==> config.mk <==
export PLATFORM = asap7
export DESIGN_NAME = fft32_stage_ctrl
export DESIGN_NICKNAME = d
export VERILOG_FILES = /design/src/rtl/fft32_stage_ctrl.sv
export SDC_FILE = /design/constraint.sdc
export NUM_CORES = 1
export LEC_CHECK = 0
export ABC_AREA = 1
export BUFFER_PORTS_ARGS = -buffer_cell BUFx2_ASAP7_75t_R
export CORE_AREA = 1 1 5.1 5.3
export CORNER = BC
export DETAILED_ROUTE_END_ITERATION = 7
export DIE_AREA = 0 0 6.1 6.3
export PLACE_DENSITY = 0.78
export RECOVER_POWER = 25
export REMOVE_ABC_BUFFERS = 1
export SKIP_CTS_REPAIR_TIMING = 1
export SLEW_MARGIN = 20
export SYNTH_ARGS = -nofsm -noshare
export SYNTH_HDL_FRONTEND = slang
export SYNTH_SLANG_ARGS = --single-unit
==> constraint.sdc <==
# times in ps, capacitances in fF
create_clock -name CLK -period 360 [get_ports CLK]
set_input_delay 36 -clock CLK [delete_from_list [all_inputs] [get_ports CLK]]
set_output_delay 36 -clock CLK [all_outputs]
set_load 2 [all_outputs]
==> src/rtl/fft32_stage_ctrl.sv <==
// Stage sequencer for the 32-point radix-2 FFT: walks the butterfly array through STAGES passes.
// Optional macro FFT32_CTRL_BACK2BACK_EN lets a start sampled in DONE chain straight into LOAD.
module fft32_stage_ctrl #(
  parameter int STAGES     = 5,
  parameter int BF_LATENCY = 2
) (
  input  logic       CLK,
  input  logic       RST,
  input  logic       start,
  input  logic       abort,
  output logic [2:0] control_select,
  output logic       load_en,
  output logic       in_sel,
  output logic       stage_en,
  output logic       busy,
  output logic       done,
  output logic       out_valid
);

  localparam int              WC_W       = $clog2(BF_LATENCY) + 1;
  localparam logic [WC_W-1:0] WC_LAST    = WC_W'(BF_LATENCY - 1);
  localparam logic [2:0]      STAGE_LAST = 3'(STAGES - 1);

  generate
    if (STAGES < 1 || STAGES > 5) begin : g_bad_stages
      $error("fft32_stage_ctrl: STAGES must be in 1..5");
    end
    if (BF_LATENCY < 1) begin : g_bad_latency
      $error("fft32_stage_ctrl: BF_LATENCY must be at least 1");
    end
  endgenerate

  typedef enum logic [1:0] {
    S_IDLE,
    S_LOAD,
    S_RUN,
    S_DONE
  } state_t;

  state_t          r_state;
  state_t          w_state_nxt;
  logic [2:0]      r_stage;
  logic [2:0]      w_stage_nxt;
  logic [WC_W-1:0] r_wait_cnt;
  logic [WC_W-1:0] w_wait_nxt;
  logic            r_out_valid;
  logic            w_out_valid_nxt;
  logic            w_last_wait;

  // Butterfly outputs are settled in the final wait cycle of each stage.
  assign w_last_wait = (r_state == S_RUN) && (r_wait_cnt == WC_LAST);

  always_ff @(posedge CLK or posedge RST) begin
    if (RST) begin
      r_state     <= S_IDLE;
      r_stage     <= 3'd0;
      r_wait_cnt  <= '0;
      r_out_valid <= 1'b0;
    end else begin
      r_state     <= w_state_nxt;
      r_stage     <= w_stage_nxt;
      r_wait_cnt  <= w_wait_nxt;
      r_out_valid <= w_out_valid_nxt;
    end
  end

  always_comb begin
    w_state_nxt     = r_state;
    w_stage_nxt     = r_stage;
    w_wait_nxt      = r_wait_cnt;
    w_out_valid_nxt = r_out_valid;
    if (abort) begin
      w_state_nxt     = S_IDLE;
      w_stage_nxt     = 3'd0;
      w_wait_nxt      = '0;
      w_out_valid_nxt = 1'b0;
    end else begin
      case (r_state)
        S_IDLE: begin
          if (start) begin
            w_state_nxt     = S_LOAD;
            w_out_valid_nxt = 1'b0;
          end
        end
        S_LOAD: begin
          w_stage_nxt = 3'd0;
          w_wait_nxt  = '0;
          w_state_nxt = S_RUN;
        end
        S_RUN: begin
          if (w_last_wait) begin
            w_wait_nxt = '0;
            if (r_stage == STAGE_LAST) begin
              w_state_nxt = S_DONE;
            end else begin
              w_stage_nxt = r_stage + 3'd1;
            end
          end else begin
            w_wait_nxt = r_wait_cnt + WC_W'(1);
          end
        end
        S_DONE: begin
`ifdef FFT32_CTRL_BACK2BACK_EN
          // Chained transform: the result is being overwritten, so it never becomes valid.
          if (start) begin
            w_state_nxt     = S_LOAD;
            w_out_valid_nxt = 1'b0;
          end else begin
            w_state_nxt     = S_IDLE;
            w_out_valid_nxt = 1'b1;
          end
`else
          w_state_nxt     = S_IDLE;
          w_out_valid_nxt = 1'b1;
`endif
        end
        default: begin
          w_state_nxt = S_IDLE;
        end
      endcase
    end
  end

  // Outputs decode registered state only; nothing combinational from start/abort.
  assign control_select = (r_state == S_RUN) ? r_stage : 3'd0;
  assign load_en        = (r_state == S_LOAD);
  assign in_sel         = (r_state == S_RUN);
  assign stage_en       = w_last_wait;
  assign busy           = (r_state == S_LOAD) || (r_state == S_RUN);
  assign done           = (r_state == S_DONE);
  assign out_valid      = r_out_valid;

endmodule
==> asap7_excerpts/config.mk <==
# Excerpt of asap7/config.mk
# A value set with ?= is a default, which the design's own settings replace.
export DONT_USE_CELLS          = *x1p*_ASAP7* *xp*_ASAP7*
export DONT_USE_CELLS          += SDF* ICG*
export MIN_ROUTING_LAYER       ?= M2
export MIN_CLK_ROUTING_LAYER   ?= M4
export MAX_ROUTING_LAYER       ?= M7
==> asap7_excerpts/tech.lef <==
# Excerpt of asap7/lef/asap7_tech_1x_201209.lef
LAYER M2
  TYPE ROUTING ;
  DIRECTION HORIZONTAL ;
  WIDTH 0.018 ;
  PITCH 0.045 0.036 ;
END M2
LAYER M3
  TYPE ROUTING ;
  DIRECTION VERTICAL ;
  PITCH 0.036 ;
  WIDTH 0.018 ;
END M3
LAYER M4
  TYPE ROUTING ;
  DIRECTION HORIZONTAL ;
  PITCH 0.048 ;
  WIDTH 0.024 ;
END M4
LAYER M5
  TYPE ROUTING ;
  DIRECTION VERTICAL ;
  PITCH 0.048 ;
  WIDTH 0.024 ;
END M5
LAYER M6
  TYPE ROUTING ;
  DIRECTION HORIZONTAL ;
  PITCH 0.064 ;
  WIDTH 0.032 ;
END M6
LAYER M7
  TYPE ROUTING ;
  DIRECTION VERTICAL ;
  PITCH 0.064 ;
  WIDTH 0.032 ;
  TYPE ROUTING ;
  DIRECTION VERTICAL ;
END M7
# Excerpt of asap7/lef/asap7sc7p5t_28_R_1x_220121a.lef
SITE asap7sc7p5t
  CLASS CORE ;
  SIZE 0.054 BY 0.270 ;
END asap7sc7p5t
==> asap7_excerpts/setRC.tcl <==
# Excerpt of asap7/setRC.tcl
# Resistance in kohm and capacitance in fF, per um of wire. Final timing uses extracted values instead.
set_layer_rc -layer M2 -resistance 4.62311E-02 -capacitance 1.84542E-01
set_layer_rc -layer M3 -resistance 3.63251E-02 -capacitance 1.53955E-01
set_layer_rc -layer M4 -resistance 2.03083E-02 -capacitance 1.89434E-01
set_layer_rc -layer M5 -resistance 1.93005E-02 -capacitance 1.71593E-01
set_layer_rc -layer M6 -resistance 1.18619E-02 -capacitance 1.76146E-01
set_layer_rc -layer M7 -resistance 1.25311E-02 -capacitance 1.47030E-01
set_wire_rc -signal -resistance 3.23151E-02 -capacitance 1.73323E-01
set_wire_rc -clock -resistance 5.13971E-02 -capacitance 1.44549E-01
==> asap7_excerpts/cells.lib <==
/* Parts of the Liberty data used for synthesis and timing (excerpt, values as in the source).
   Cells: for some kinds of gate, the type with the most instances after synthesis of the first run.
   It also covers part of the worst setup path after layout of the first run. Some of that path's
   arcs have their delay table, with only the index points near the path's slews and loads. The
   other tables are samples, cut to their first index points. All files have the units and
   conditions of the first. Other cells, attributes and tables are omitted. */
/* asap7/lib/NLDM/asap7sc7p5t_INVBUF_RVT_FF_nldm_220122.lib.gz */
library (asap7sc7p5t_INVBUF_RVT_FF_nldm_211120) {
  delay_model : table_lookup;
  capacitive_load_unit (1,ff);
  leakage_power_unit : "1pW";
  time_unit : "1ps";
  voltage_unit : "1V";
  nom_temperature : 0;
  nom_voltage : 0.77;
  operating_conditions (PVT_0P77V_0C) {
    process : 1;
    temperature : 0;
    voltage : 0.77;
  }
  lu_table_template (delay_template_7x7_x1) {
    variable_1 : input_net_transition;
    variable_2 : total_output_net_capacitance;
  }
  cell (BUFx2_ASAP7_75t_R) {
    area : 0.0729;
    pin (Y) {
      direction : output;
      function : "A";
      max_capacitance : 92.16;
      timing () {
        related_pin : "A";
        timing_sense : positive_unate;
        timing_type : combinational;
        cell_fall (delay_template_7x7_x1) {
          index_1 ("5, 10");
          index_2 ("1.44, 2.88");
          values ( \
            "13.3951, 15.6055", \
            "15.033, 17.2451" \
          );
        }
      }
    }
    pin (A) {
      direction : input;
      capacitance : 0.577042;
    }
  }
  cell (INVx1_ASAP7_75t_R) {
    area : 0.04374;
    leakage_power () {
      value : 32.6162;
    }
    pin (Y) {
      direction : output;
      function : "!A";
      max_capacitance : 46.08;
      timing () {
        related_pin : "A";
        timing_sense : negative_unate;
        timing_type : combinational;
        cell_rise (delay_template_7x7_x1) {
          index_1 ("20, 40, 80, 160");
          index_2 ("2.88, 5.76");
          values ( \
            "16.0743, 23.6779", \
            "21.4407, 30.6086", \
            "28.861, 41.2033", \
            "39.0587, 55.8996" \
          );
        }
      }
    }
    pin (A) {
      direction : input;
      capacitance : 0.683716;
    }
  }
}
/* asap7/lib/NLDM/asap7sc7p5t_SIMPLE_RVT_FF_nldm_211120.lib.gz */
library (asap7sc7p5t_SIMPLE_RVT_FF_nldm_250407) {
  lu_table_template (delay_template_7x7) {
    variable_1 : input_net_transition;
    variable_2 : total_output_net_capacitance;
  }
  power_lut_template (power_template_7x7) {
    variable_1 : input_transition_time;
    variable_2 : total_output_net_capacitance;
  }
  cell (AND2x2_ASAP7_75t_R) {
    area : 0.08748;
    pin (Y) {
      direction : output;
      function : "(A * B)";
      max_capacitance : 92.16;
      timing () {
        related_pin : "A";
        timing_sense : positive_unate;
        timing_type : combinational;
        cell_fall (delay_template_7x7) {
          index_1 ("10, 20");
          index_2 ("1.44, 2.88");
          values ( \
            "16.4898, 18.7461", \
            "19.8157, 22.0731" \
          );
        }
      }
    }
    pin (A) {
      direction : input;
      capacitance : 0.565527;
    }
    pin (B) {
      direction : input;
      capacitance : 0.577011;
    }
  }
  cell (AND3x1_ASAP7_75t_R) {
    area : 0.08748;
    cell_leakage_power : 64.4823;
    leakage_power () {
      value : 64.4823;
    }
    pin (Y) {
      direction : output;
      function : "(A * B * C)";
      max_capacitance : 46.08;
    }
    pin (A) {
      direction : input;
      capacitance : 0.653322;
    }
    pin (B) {
      direction : input;
      capacitance : 0.612447;
    }
    pin (C) {
      direction : input;
      capacitance : 0.645417;
    }
  }
  cell (NAND2x1_ASAP7_75t_R) {
    area : 0.08748;
    cell_leakage_power : 73.0228;
    leakage_power () {
      value : 73.0228;
    }
    pin (Y) {
      direction : output;
      function : "(!A) + (!B)";
      max_capacitance : 46.08;
      internal_power () {
        related_pin : "B";
        rise_power (power_template_7x7) {
          index_1 ("5, 10, 20");
          index_2 ("0.72, 1.44, 2.88");
          values ( \
            "0.258992, 0.283162, 0.305277", \
            "0.236216, 0.257186, 0.281577", \
            "0.228164, 0.240709, 0.257539" \
          );
        }
      }
    }
    pin (A) {
      direction : input;
      capacitance : 1.07898;
    }
    pin (B) {
      direction : input;
      capacitance : 1.08055;
    }
  }
  cell (NOR2x1_ASAP7_75t_R) {
    area : 0.08748;
    cell_leakage_power : 45.8729;
    leakage_power () {
      value : 45.8729;
    }
    pin (Y) {
      direction : output;
      function : "(!A * !B)";
      max_capacitance : 46.08;
      timing () {
        related_pin : "B";
        timing_sense : negative_unate;
        timing_type : combinational;
        cell_fall (delay_template_7x7) {
          index_1 ("20, 40, 80");
          index_2 ("0.72, 1.44, 2.88");
          values ( \
            "8.81029, 11.4265, 15.6103", \
            "11.1162, 14.5169, 20.0074", \
            "14.1667, 18.6409, 25.8586" \
          );
        }
      }
    }
    pin (A) {
      direction : input;
      capacitance : 1.08944;
    }
    pin (B) {
      direction : input;
      capacitance : 1.10419;
    }
  }
}
/* asap7/lib/NLDM/asap7sc7p5t_SEQ_RVT_FF_nldm_220123.lib */
library (asap7sc7p5t_SEQ_RVT_FF_nldm_220123) {
  lu_table_template (delay_template_7x7) {
    variable_1 : input_net_transition;
    variable_2 : total_output_net_capacitance;
  }
  power_lut_template (passive_power_template_7x1) {
    variable_1 : input_transition_time;
  }
  cell (DFFASRHQNx1_ASAP7_75t_R) {
    area : 0.37908;
    leakage_power () {
      value : 190.671;
    }
    pin (QN) {
      direction : output;
      function : "IQN";
      max_capacitance : 46.08;
      timing () {
        related_pin : "CLK";
        timing_sense : non_unate;
        timing_type : rising_edge;
        cell_fall (delay_template_7x7) {
          index_1 ("5, 10, 20, 40");
          index_2 ("5.76, 11.52");
          values ( \
            "56.3899, 71.9257", \
            "57.9249, 73.4601", \
            "60.73, 76.2625", \
            "64.8754, 80.4174" \
          );
        }
      }
    }
    pin (CLK) {
      direction : input;
      capacitance : 0.503152;
      internal_power () {
        when : "(!D * !RESETN * !SETN * !QN)";
        rise_power (passive_power_template_7x1) {
          index_1 ("5, 10, 20");
          values ( \
            "0.3345, 0.32966, 0.324972" \
          );
        }
      }
    }
    pin (D) {
      direction : input;
      capacitance : 0.623429;
    }
    pin (RESETN) {
      direction : input;
      capacitance : 0.802909;
    }
    pin (SETN) {
      direction : input;
      capacitance : 1.16446;
    }
    ff (IQN,IQNN) {
      clear : "!SETN";
      clocked_on : "CLK";
      next_state : "!D";
      preset : "!RESETN";
    }
  }
}
# The excerpt's cells in the synthesized netlist of the first run
# synth_cells_by_type
lib_cell	count	total_area_um2
INVx1	13	0.569
NAND2x1	9	0.787
NOR2x1	9	0.787
DFFASRHQNx1	8	3.033
AND3x1	5	0.437
AND2x2	2	0.175
types not in the excerpt (13)	22	2.843
all cells	68	8.631

# Worst setup path after layout of the first run, arc by arc
# Loads are pin plus wire capacitance. Wire resistance can move a delay away from a plain table lookup.
# layout_launch
kind	reg-to-output
launch_clk_at_ps	27.4
# layout_arcs
lib_cell	pins	edges	input_wire_delay_ps	in_slew_ps	fanout	load_fF	cell_delay_ps	out_arrival_ps
DFFASRHQNx1	CLK->QN	rise->fall	0.0	11.4	8	7.78	63.1	90.5
INVx1	A->Y	fall->rise	1.3	52.8	3	3.88	27.2	119.1
NOR2x1	B->Y	rise->fall	0.3	35.8	2	1.27	13.1	132.4
AND2x2	A->Y	fall->fall	0.1	19.9	1	0.60	18.5	151.0
BUFx2	A->Y	fall->fall	0.0	5.4	1	2.16	14.5	165.5
# layout_path_end
arrival_ps	165.8
required_ps	324.0
setup_slack_ps	158.2

==> results of run 1 <==
-- stage by stage --
stage / power, W / cells
after global placement: 0.0000560 / 115
final: 0.0000785 / 118
after detailed placement: 0.0000562 / 115
after floorplan: 0.0000504 / 73
after CTS: 0.0000787 / 118
after global routing: 0.0000815 / 118
-- placed cells by master, fill, tap and decap left out, drive strengths merged --
cell type / count
XNOR2: 1
TIEHI: 8
AO21: 2
NOR3: 1
XOR2: 1
OAI21: 4
INV: 14
NOR2: 10
DFFASRHQN: 8
AOI21: 1
AND2: 2
BUF: 15
NAND2: 10
AND3: 5
OA21: 1
NAND3: 5
-- path summary, 6_finish.rpt --
| check | endpoint | slack (ps) |
|---|---|---|
| setup / recovery | stage_en | 158 |
| hold / removal | r_wait_cnt[1]$_DFFE_PP0P_ | 18 |
| setup reg to reg | r_state[0]$_DFFE_PP0P_ | 186 |
| hold reg to reg | out_valid$_DFFE_PP0P_ | 44 |
| max in group asynchronous | r_stage[2]$_DFFE_PP0P_ | 332 |
| min in group CLK | r_state[0]$_DFFE_PP0P_ | 31 |
-- state kept, by name, indices dropped and copies added, names as in the netlist --
signal,cells
r_stage,3
out_valid,1
r_state,2
r_wait_cnt,2
-- kinds of logic after synthesis --
group	Yosys count
AO/OA/AOI/OAI	8
AND/OR/NAND/NOR	33
flip-flops	8
buffers and inverters	16
XOR/XNOR	2
other	1
-- report_power, final --
part	internal (W)	switching [W]	leakage (nW)	total, W
Clock	0.0000112	0.0000116	0.130	0.0000228
Combinational	0.0000105	0.0000178	4.10	0.0000283
Sequential	0.0000233	0.00000406	0.817	0.0000274
-- per-layer routing --
layer	up-vias	global-route usage	part of all wire
M1	238	-	-
M7	-	0	0
M4	12	0.0287	0.065
M2	319	0.106	0.37
M6	0	0	0
M5	0	0.0250	0.036
M3	22	0.0968	0.51
-- layout make-up --
| type | instances | area [um^2] |
|---|---|---|
| multi-input combinational | 43 | 4.62 |
| tap | 30 | 0.875 |
| sequential | 8 | 3.03 |
| inverter | 14 | 0.642 |
| fill | 101 | 5.79 |
| tie | 8 | 0.350 |
| timing repair buffer | 12 | 0.875 |
| clock buffer | 3 | 0.219 |
-- cell usage after synthesis --
| library cell | n |
|---|---|
| TIEHIx1 | 1 |
| NOR3x1 | 1 |
| BUFx6f | 2 |
| OAI21x1 | 4 |
| XNOR2x2 | 1 |
| OA21x2 | 1 |
| AOI21x1 | 1 |
| INVx1 | 13 |
| XOR2x2 | 1 |
| AO21x1 | 2 |
| AND2x2 | 2 |
| NAND2x2 | 1 |
| NAND2x1 | 9 |
| NAND3x1 | 5 |
| INVx3 | 1 |
| DFFASRHQNx1 | 8 |
| NOR2x1 | 9 |
| NOR2x2 | 1 |
| AND3x1 | 5 |
-- worst max-delay path, cell delays in order, from the launching register on --
cell and delay [ps]:
DFFASRHQNx1 63, INVx1 27, NOR2x1 13, AND2x2 18, BUFx2 15
==> results.md, run 1 <==
* Outcome: complete, no violations
* Die width at 6.10 um
* DIE AREA at 38.4 um^2
* First-pass GRT wire length at 245 um
* Setup CP Type: flip-flop to primary output
* Reg2reg start: r_state[1]$_DFFE_PP0P_
* Cell area after synthesis at 8.63 um^2
* Final wirelength at 138 um
* Via/cell ratio at 5.01
* R2R cell count at 4
* TritonCTS clock tree: done
* Largest family of logic cells by synthesized area: simple AND/OR/NAND/NOR gates
* Design Area, Final at 10.6 um^2
* Post-route core utilization at 0.647
* Gr usage total at 0.0519
* Clk sinks at 8
* Sequential fraction of the synthesis area at 0.351
* Max Slew Vio Count at 0
* Clock latency on the worst-skew pair at 28 ps
* DR pass1 iterations at 2
* Vias in the first global route at 565
* Pin count of the biggest net entering global routing at 9
* Yosys top cell area share at 0.351
* DRC viols at 0
* Initial core utilization at 0.526
* Max-Slew Margin vs Limit at 0.822
* Largest cells by area after synthesis: DFFASRHQNx1 (35%), NAND3x1 (9.3%), NAND2x1 (9.1%)
* Post-synthesis compound-gate area fraction at 0.0997
* Yosys top cell by area: DFFASRHQNx1
* IO Pins at 13
* Final #Nets at 94
* Placer congestion estimate at 0.502
* Peak supply drop at 2.47 mV
* IO Port Bufs at 12
* Max_cap viols at 0
* Placed cell area at 10.4 um^2
* Num rows at 15
* Final period util at 0.560
* Yosys warning count at 1
* Endpoints failing hold at 0
* WL M4 at 9 um
* Routed M3 length at 71 um
* Die Height at 6.30 um
* CP max FO at 8
* Distinct cells, synth at 19
* Hold crit path type: primary input to async pin
* First DRT Iteration DRCs at 14
* Setup TNS at 0 ps
* Routed len/inst at 1.17 um
* Worst path arrival time at 166 ps
* M2 wire length at 51 um
* Xor/xnor share of the synthesized area at 0.0372
* Post-synthesis simple-gate area fraction at 0.399
* Grt ovf at 0
* CTS root buffer: BUFx2
* Worst EP required at 324 ps
* Worst slack, placed at 188 ps
* Inserted Clock Buffers at 3
* Vias at 591
* Tmin final at 202 ps
* Worst Setup End Kind: primary output
* Layout area overhead at 23.0%
* Worst-Margin Slew at 56.9 ps
* Clk slew on worst S/H paths at 12 ps
* RSZ-0062 raised after global routing: false
* Final worst setup slack at 158 ps
* Proportion of layout cells with a drive suffix above 1 at 0.261
* Flip-flop and latch count after synthesis at 8
* Setup violators final at 0
* Core Area at 16.4 um^2
* Syn Inst Count at 68
* Worst Hold Margin at 17.6 ps
* Worst Clk Skew at 1.39 ps
* Antenna Cells at 0
* Clock Tree Buf Depth at 2
* Avg Inst Size Synth at 0.127 um^2
* Setup crit start: r_state[0]$_DFFE_PP0P_
* HPWL after DPL at 113 um
* Post-synthesis adder-cell area fraction at 0
* Power Density at 7390 nW/um^2
* Startpoint types: flip-flop
* Fmax at 4960 MHz
* Final ANT Viol Nets at 0
* Max H-tree Level at 1
* LEAKAGE at 5.04 nW
Note: power is estimated with default switching activity, not from simulation.
==> run 2, diff against run 1 <==
--- a/config.mk
+++ b/config.mk
@@ -7,11 +7,10 @@
 export LEC_CHECK = 0
 export ABC_AREA = 1
 export BUFFER_PORTS_ARGS = -buffer_cell BUFx2_ASAP7_75t_R
-export CORE_AREA = 1 1 5.1 5.3
+export CORE_UTILIZATION = 48
 export CORNER = BC
 export DETAILED_ROUTE_END_ITERATION = 7
-export DIE_AREA = 0 0 6.1 6.3
-export PLACE_DENSITY = 0.78
+export PLACE_DENSITY = 0.75
 export RECOVER_POWER = 25
 export REMOVE_ABC_BUFFERS = 1
 export SKIP_CTS_REPAIR_TIMING = 1
==> constraint.sdc (replaced) <==
# times in ps, capacitances in fF
create_clock -name CLK -period 180 [get_ports CLK]
set_input_delay 18 -clock CLK [delete_from_list [all_inputs] [get_ports CLK]]
set_output_delay 18 -clock CLK [all_outputs]
set_load 2 [all_outputs]
==> run 2 against run 1 <==
- clock-buffer cell count unchanged
- routed wire length increased by 0.72%
- clock skew decreased by 0.12 ps
- flip-flop and latch count unchanged
- total power increased by 110%
==> results.md, run 2 (same netlist as run 1, synthesis figures left out) <==
* Power Density at 14900 nW/um^2
* Die width at 6.24 um
* Pin count of the biggest net entering global routing at 9
* Reg2reg start: r_state[1]$_DFFE_PP0P_
* Num rows at 15
* Most common cell after layout, fill and taps aside: BUFx2
* Placed cells at 117
* CP Buf/Inv Count at 2
* Max_cap viols at 0
* Clock latency on the worst-skew pair at 28 ps
* DIE AREA at 38.9 um^2
* Peak supply drop at 3.43 mV
* Max reg flops at 3
* Worst slack, placed at 17.9 ps
* CP Cell Sequence: BUFx3 > XOR2x2 > NOR2x2 > INVx3 > NAND2x2 > NAND2x1 > NAND2x1
* Gr usage total at 0.0484
* Commonest non-fill, non-tap cells in the layout: BUFx2 (16), INVx1 (13), NOR2x1 (9), NAND2x1 (9)
* Worst Hold Margin at 11.0 ps
* Setup slack, reg-to-reg at 4 ps
* Final std cells w/o fill at 123
* Largest regs: r_stage x3, r_state x2, r_wait_cnt x2
* Endpoints failing hold at 0
* Worst path depth at 7
* Final wirelength at 139 um
* CTS root buffer: BUFx2
* LEAKAGE at 5.54 nW
* PnR Total Power at 0.000164 W
* TritonCTS clock tree: done
* Die Height at 6.24 um
* Clk slew on worst S/H paths at 12 ps
* Layout area overhead at 27.9%
* Max-Slew Margin vs Limit at 0.844
* Clock Tree Buf Depth at 2
* Clk sinks at 8
* Routed len/inst at 1.13 um
* Proportion of layout cells with a drive suffix above 1 at 0.301
* Outcome: complete, no violations
* Placer congestion estimate at 0.479
* Inserted Clock Buffers at 3
* CP max FO at 7
* Worst Clk Skew at 1.27 ps
* IO Pins at 13
* Worst Setup End Kind: flip-flop
* HPWL after DPL at 109 um
* Worst-Margin Slew at 49.9 ps
* Core Area at 17.1 um^2
* R2R Path End: r_stage[0]$_DFFE_PP0P_
* Max H-tree Level at 1
* DRC viols at 0
* Vias at 611
* First DRT Iteration DRCs at 5
* CP most frequent cell: NAND2x1
* Setup CP Type: flip-flop to flip-flop
* Setup crit start: r_state[1]$_DFFE_PP0P_
* Setup violators final at 0
* Vias in the first global route at 585
* Worst path arrival time at 190 ps
* Final worst setup slack at 4.20 ps
* Startpoint types: flip-flop
* Fmax at 5690 MHz
* Hold crit path type: primary input to async pin
* Final #Nets at 99
* Cell family with most CP delay: flip-flops
* Tmin final at 176 ps
* R2R cell count at 7
* Largest Register: r_stage
* Crit-path max cell delay at 60 ps
* Slowest CP cell: DFFASRHQNx1
* Initial core utilization at 0.506
* Grt ovf at 0
* Final ANT Viol Nets at 0
* DR pass1 iterations at 2
* CP endpoint: r_stage[0]$_DFFE_PP0P_
* First-pass GRT wire length at 221 um
* IO Port Bufs at 12
* Antenna Cells at 0
* Worst EP required at 194 ps
* Max Slew Vio Count at 0
* Via/cell ratio at 4.97
* Final period util at 0.977
run 2: cell types whose count changed in the layout (fill, tap and decap cells not counted), sizes merged:
cell / previous run / this run
BUF: 15 / 20
run 2: metrics by stage:
step | instance area (um^2) | utilization | TNS (ps)
6_report | 11.0 | 0.647 | 0
5_1_grt | 11.0 | 0.647 | -0.519
4_1_cts | 10.8 | 0.632 | -5.30
3_5_place_dp | 10.6 | 0.620 | 0
3_3_place_gp | 10.6 | 0.620 | 0
2_1_floorplan | 8.65 | - | 0
run 2: final cells by class:
type | count | area, um^2
multi-input combinational | 43 | 4.62
sequential | 8 | 3.03
timing repair buffer | 17 | 1.30
inverter | 14 | 0.642
fill | 96 | 6.02
tie | 8 | 0.350
tap | 30 | 0.875
clock buffer | 3 | 0.219
run 2: power by group:
part           total [W]  internal [W]  leakage (nW)  switching, W
clock network  0.0000457     0.0000223         0.130     0.0000234
logic          0.0000658     0.0000265          4.59     0.0000393
registers      0.0000530     0.0000467         0.817    0.00000629
total           0.000164     0.0000955          5.54     0.0000690
run 2: worst min path at each step:
| stage | endpoint | start | slack [ps] |
|---|---|---|---|
| final | r_wait_cnt[1]$_DFFE_PP0P_ | RST | 11 |
| after global routing | r_wait_cnt[1]$_DFFE_PP0P_ | RST | 12 |
| after CTS | r_wait_cnt[1]$_DFFE_PP0P_ | RST | -0.5 |
| after detailed placement | r_wait_cnt[1]$_DFFE_PP0P_ | RST | 29 |
| after global placement | r_wait_cnt[1]$_DFFE_PP0P_ | RST | 28 |
| after floorplan | out_valid$_DFFE_PP0P_ | RST | 15 |
run 2: routing by layer:
layer  global-route usage  vias to the layer above  wire length [um]
M7                      0                        -                 0
M6                      0                        0                 0
M5                 0.0285                        0                 6
M4                 0.0243                       10                14
M3                 0.0876                       28                65
M2                  0.101                      325                52
M1                      -                      248                 -
run 2: worst register-to-register path: stages, from the launching register on:
cell and delay, ps:
DFFASRHQNx1 60, BUFx3 23, XOR2x2 23, NOR2x2 14, INVx3 13, NAND2x2 13, NAND2x1 9, NAND2x1 8
==> run 3, diff against run 2 <==
--- a/config.mk
+++ b/config.mk
@@ -7,10 +7,11 @@
 export LEC_CHECK = 0
 export ABC_AREA = 1
 export BUFFER_PORTS_ARGS = -buffer_cell BUFx2_ASAP7_75t_R
-export CORE_UTILIZATION = 48
+export CORE_AREA = 1 1 5.1 5.3
 export CORNER = BC
 export DETAILED_ROUTE_END_ITERATION = 7
-export PLACE_DENSITY = 0.75
+export DIE_AREA = 0 0 6.1 6.3
+export PLACE_DENSITY = 0.78
 export RECOVER_POWER = 25
 export REMOVE_ABC_BUFFERS = 1
 export SKIP_CTS_REPAIR_TIMING = 1
==> constraint.sdc (replaced) <==
# times in ps, capacitances in fF
create_clock -name CLK -period 210 [get_ports CLK]
set_input_delay 21 -clock CLK [delete_from_list [all_inputs] [get_ports CLK]]
set_output_delay 21 -clock CLK [all_outputs]
set_load 2 [all_outputs]
==> run 3 against run 2 <==
- critical path depth down 4
- via count down 3.8%
- first-iteration DRC count up 20%
- clock skew down 0.053 ps
- critical path type is now flip-flop to primary output
- clock-buffer cell count unchanged
- non-clock buffer count down 3
- combinational power down 17%
- total power down 17%
- global-route usage up 0.13 points
- worst hold slack worse by 7.7 ps
- largest power group unchanged
==> results.md, run 3 (same netlist as run 1, synthesis figures left out) <==
* First-pass GRT wire length at 239 um
* Setup violators final at 0
* Clock latency on the worst-skew pair at 27 ps
* Worst Setup End Kind: primary output
* Power Density at 12700 nW/um^2
* Worst EP required at 189 ps
* Routed len/inst at 1.14 um
* Tmin final at 167 ps
* M2 wire length at 52 um
* Cell family with most CP delay: flip-flops
* Placer congestion estimate at 0.495
* Logic pwr share at 0.399
* RSZ-0062 raised after global routing: false
* Most common cell after layout, fill and taps aside: BUFx2
* Clk sinks at 8
* Psw at 0.0000574 W
* Worst path arrival time at 146 ps
* Largest Register: r_stage
* Reg2reg start: r_state[1]$_DFFE_PP0P_
* Routed M3 length at 69 um
* Proportion of layout cells with a drive suffix above 1 at 0.278
* Fmax at 6000 MHz
* Largest regs: r_stage x3, r_state x2, r_wait_cnt x2
* Clock Tree Buf Depth at 2
* DIE AREA at 38.4 um^2
* Pin count of the biggest net entering global routing at 9
* Initial core utilization at 0.526
* Hold crit path type: primary input to async pin
* Grt ovf at 0
* Sw Share at 0.420
* Setup CP Type: flip-flop to primary output
* Via/cell ratio at 4.90
* LEAKAGE at 5.26 nW
* Final period util at 0.793
* CP Cell Sequence: INVx1 > AND3x1 > BUFx2
* Antenna Cells at 0
* Placed cell area at 10.6 um^2
* HPWL after DPL at 116 um
* Layout area overhead at 25.0%
* Final wirelength at 137 um
* TritonCTS clock tree: done
* Reg power frac at 0.320
* Max H-tree Level at 1
* Vias in the first global route at 580
* Clock group share of total power at 0.280
* Worst Hold Margin at 3.26 ps
* Design Area, Final at 10.8 um^2
* DR pass1 iterations at 2
* Die width at 6.10 um
* Startpoint types: flip-flop
* CP max FO at 4
* Max Slew Vio Count at 0
* Peak supply drop at 4.60 mV
* Die Height at 6.30 um
* Setup crit start: r_stage[0]$_DFFE_PP0P_
* Final ANT Viol Nets at 0
* Inserted Clock Buffers at 3
* Clk slew on worst S/H paths at 11 ps
* CP Buf/Inv Count at 2
* Max_cap viols at 0
* Core Area at 16.4 um^2
* Crit-path max cell delay at 53 ps
* Gr usage total at 0.0497
* WL M4 at 11 um
* DRC viols at 0
* Final #Nets at 96
* Commonest non-fill, non-tap cells in the layout: BUFx2 (15), INVx1 (13), NOR2x1 (9), NAND2x1 (9)
* First DRT Iteration DRCs at 6
* Max-Slew Margin vs Limit at 0.842
* IO Pins at 13
* Setup TNS at 0 ps
* Worst-Margin Slew at 50.4 ps
* Endpoints failing hold at 0
* Slowest CP cell: DFFASRHQNx1
* Int Power at 0.0000792 W
* IO Port Bufs at 12
* Max reg flops at 3
* Num rows at 15
* CTS root buffer: BUFx2
* Worst Clk Skew at 1.22 ps
* Outcome: complete, no violations
* Vias at 588
## run 3: cell count changes in the layout (fill, tap and decap cells not counted)
cell,change
BUFx3,-2
BUFx2,-1
## run 3: routing by layer
metal,GRT usage,up-vias,share of wire
M1,-,242,-
M2,0.107,312,0.38
M3,0.0944,23,0.50
M4,0.0275,11,0.080
M5,0.0163,0,0.022
M6,0,0,0
M7,0,-,0
## run 3: power groups by stage
stage / Combinational, W / Sequential, W / Clock, W
after global routing: 0.0000570 / 0.0000440 / 0.0000410
final: 0.0000545 / 0.0000437 / 0.0000383
after detailed placement: 0.0000547 / 0.0000446 / 0
after global placement: 0.0000543 / 0.0000445 / 0
after CTS: 0.0000548 / 0.0000438 / 0.0000388
after floorplan: 0.0000393 / 0.0000471 / 0
## run 3: stage by stage
| step | util | cells | power [W] | setup slack [ps] |
|---|---|---|---|---|
| final | 0.658 | 120 | 0.000137 | 43.4 |
| after global routing | 0.658 | 120 | 0.000142 | 37.3 |
| after CTS | 0.658 | 120 | 0.000137 | 42.8 |
| after detailed placement | 0.644 | 117 | 0.0000992 | 58.8 |
| after global placement | 0.644 | 117 | 0.0000987 | 60.5 |
| after floorplan | - | 73 | 0.0000864 | 46.2 |
## run 3: worst register-to-register path, stage by stage, from the launching register on
cell and delay (ps):
DFFASRHQNx1 48, BUFx3 23, NOR3x1 13, OAI21x1 24, INVx1 14, OAI21x1 9
NAND2x1 11
## run 3: final cells by class
cell class	count	area [um^2]
multi-input cells	43	4.62
inverters	14	0.642
repair buffers	14	1.05
fillers	96	5.61
tie cells	8	0.350
well taps	30	0.875
flip-flops and latches	8	3.03
clock buffers	3	0.219
## run 3: final timing paths
| path | cells after the start | slack (ps) | to |
|---|---|---|---|
| max reg2reg | 6 | 57 | r_stage[2]$_DFFE_PP0P_ |
| min reg2reg | 3 | 45 | out_valid$_DFFE_PP0P_ |
| max in group asynchronous | 2 | 197 | r_stage[2]$_DFFE_PP0P_ |
| max | 3 | 43 | control_select[0] |
| min | 2 | 3 | r_wait_cnt[0]$_DFFE_PP0P_ |
| min in group CLK | 4 | 16 | r_state[0]$_DFFE_PP0P_ |
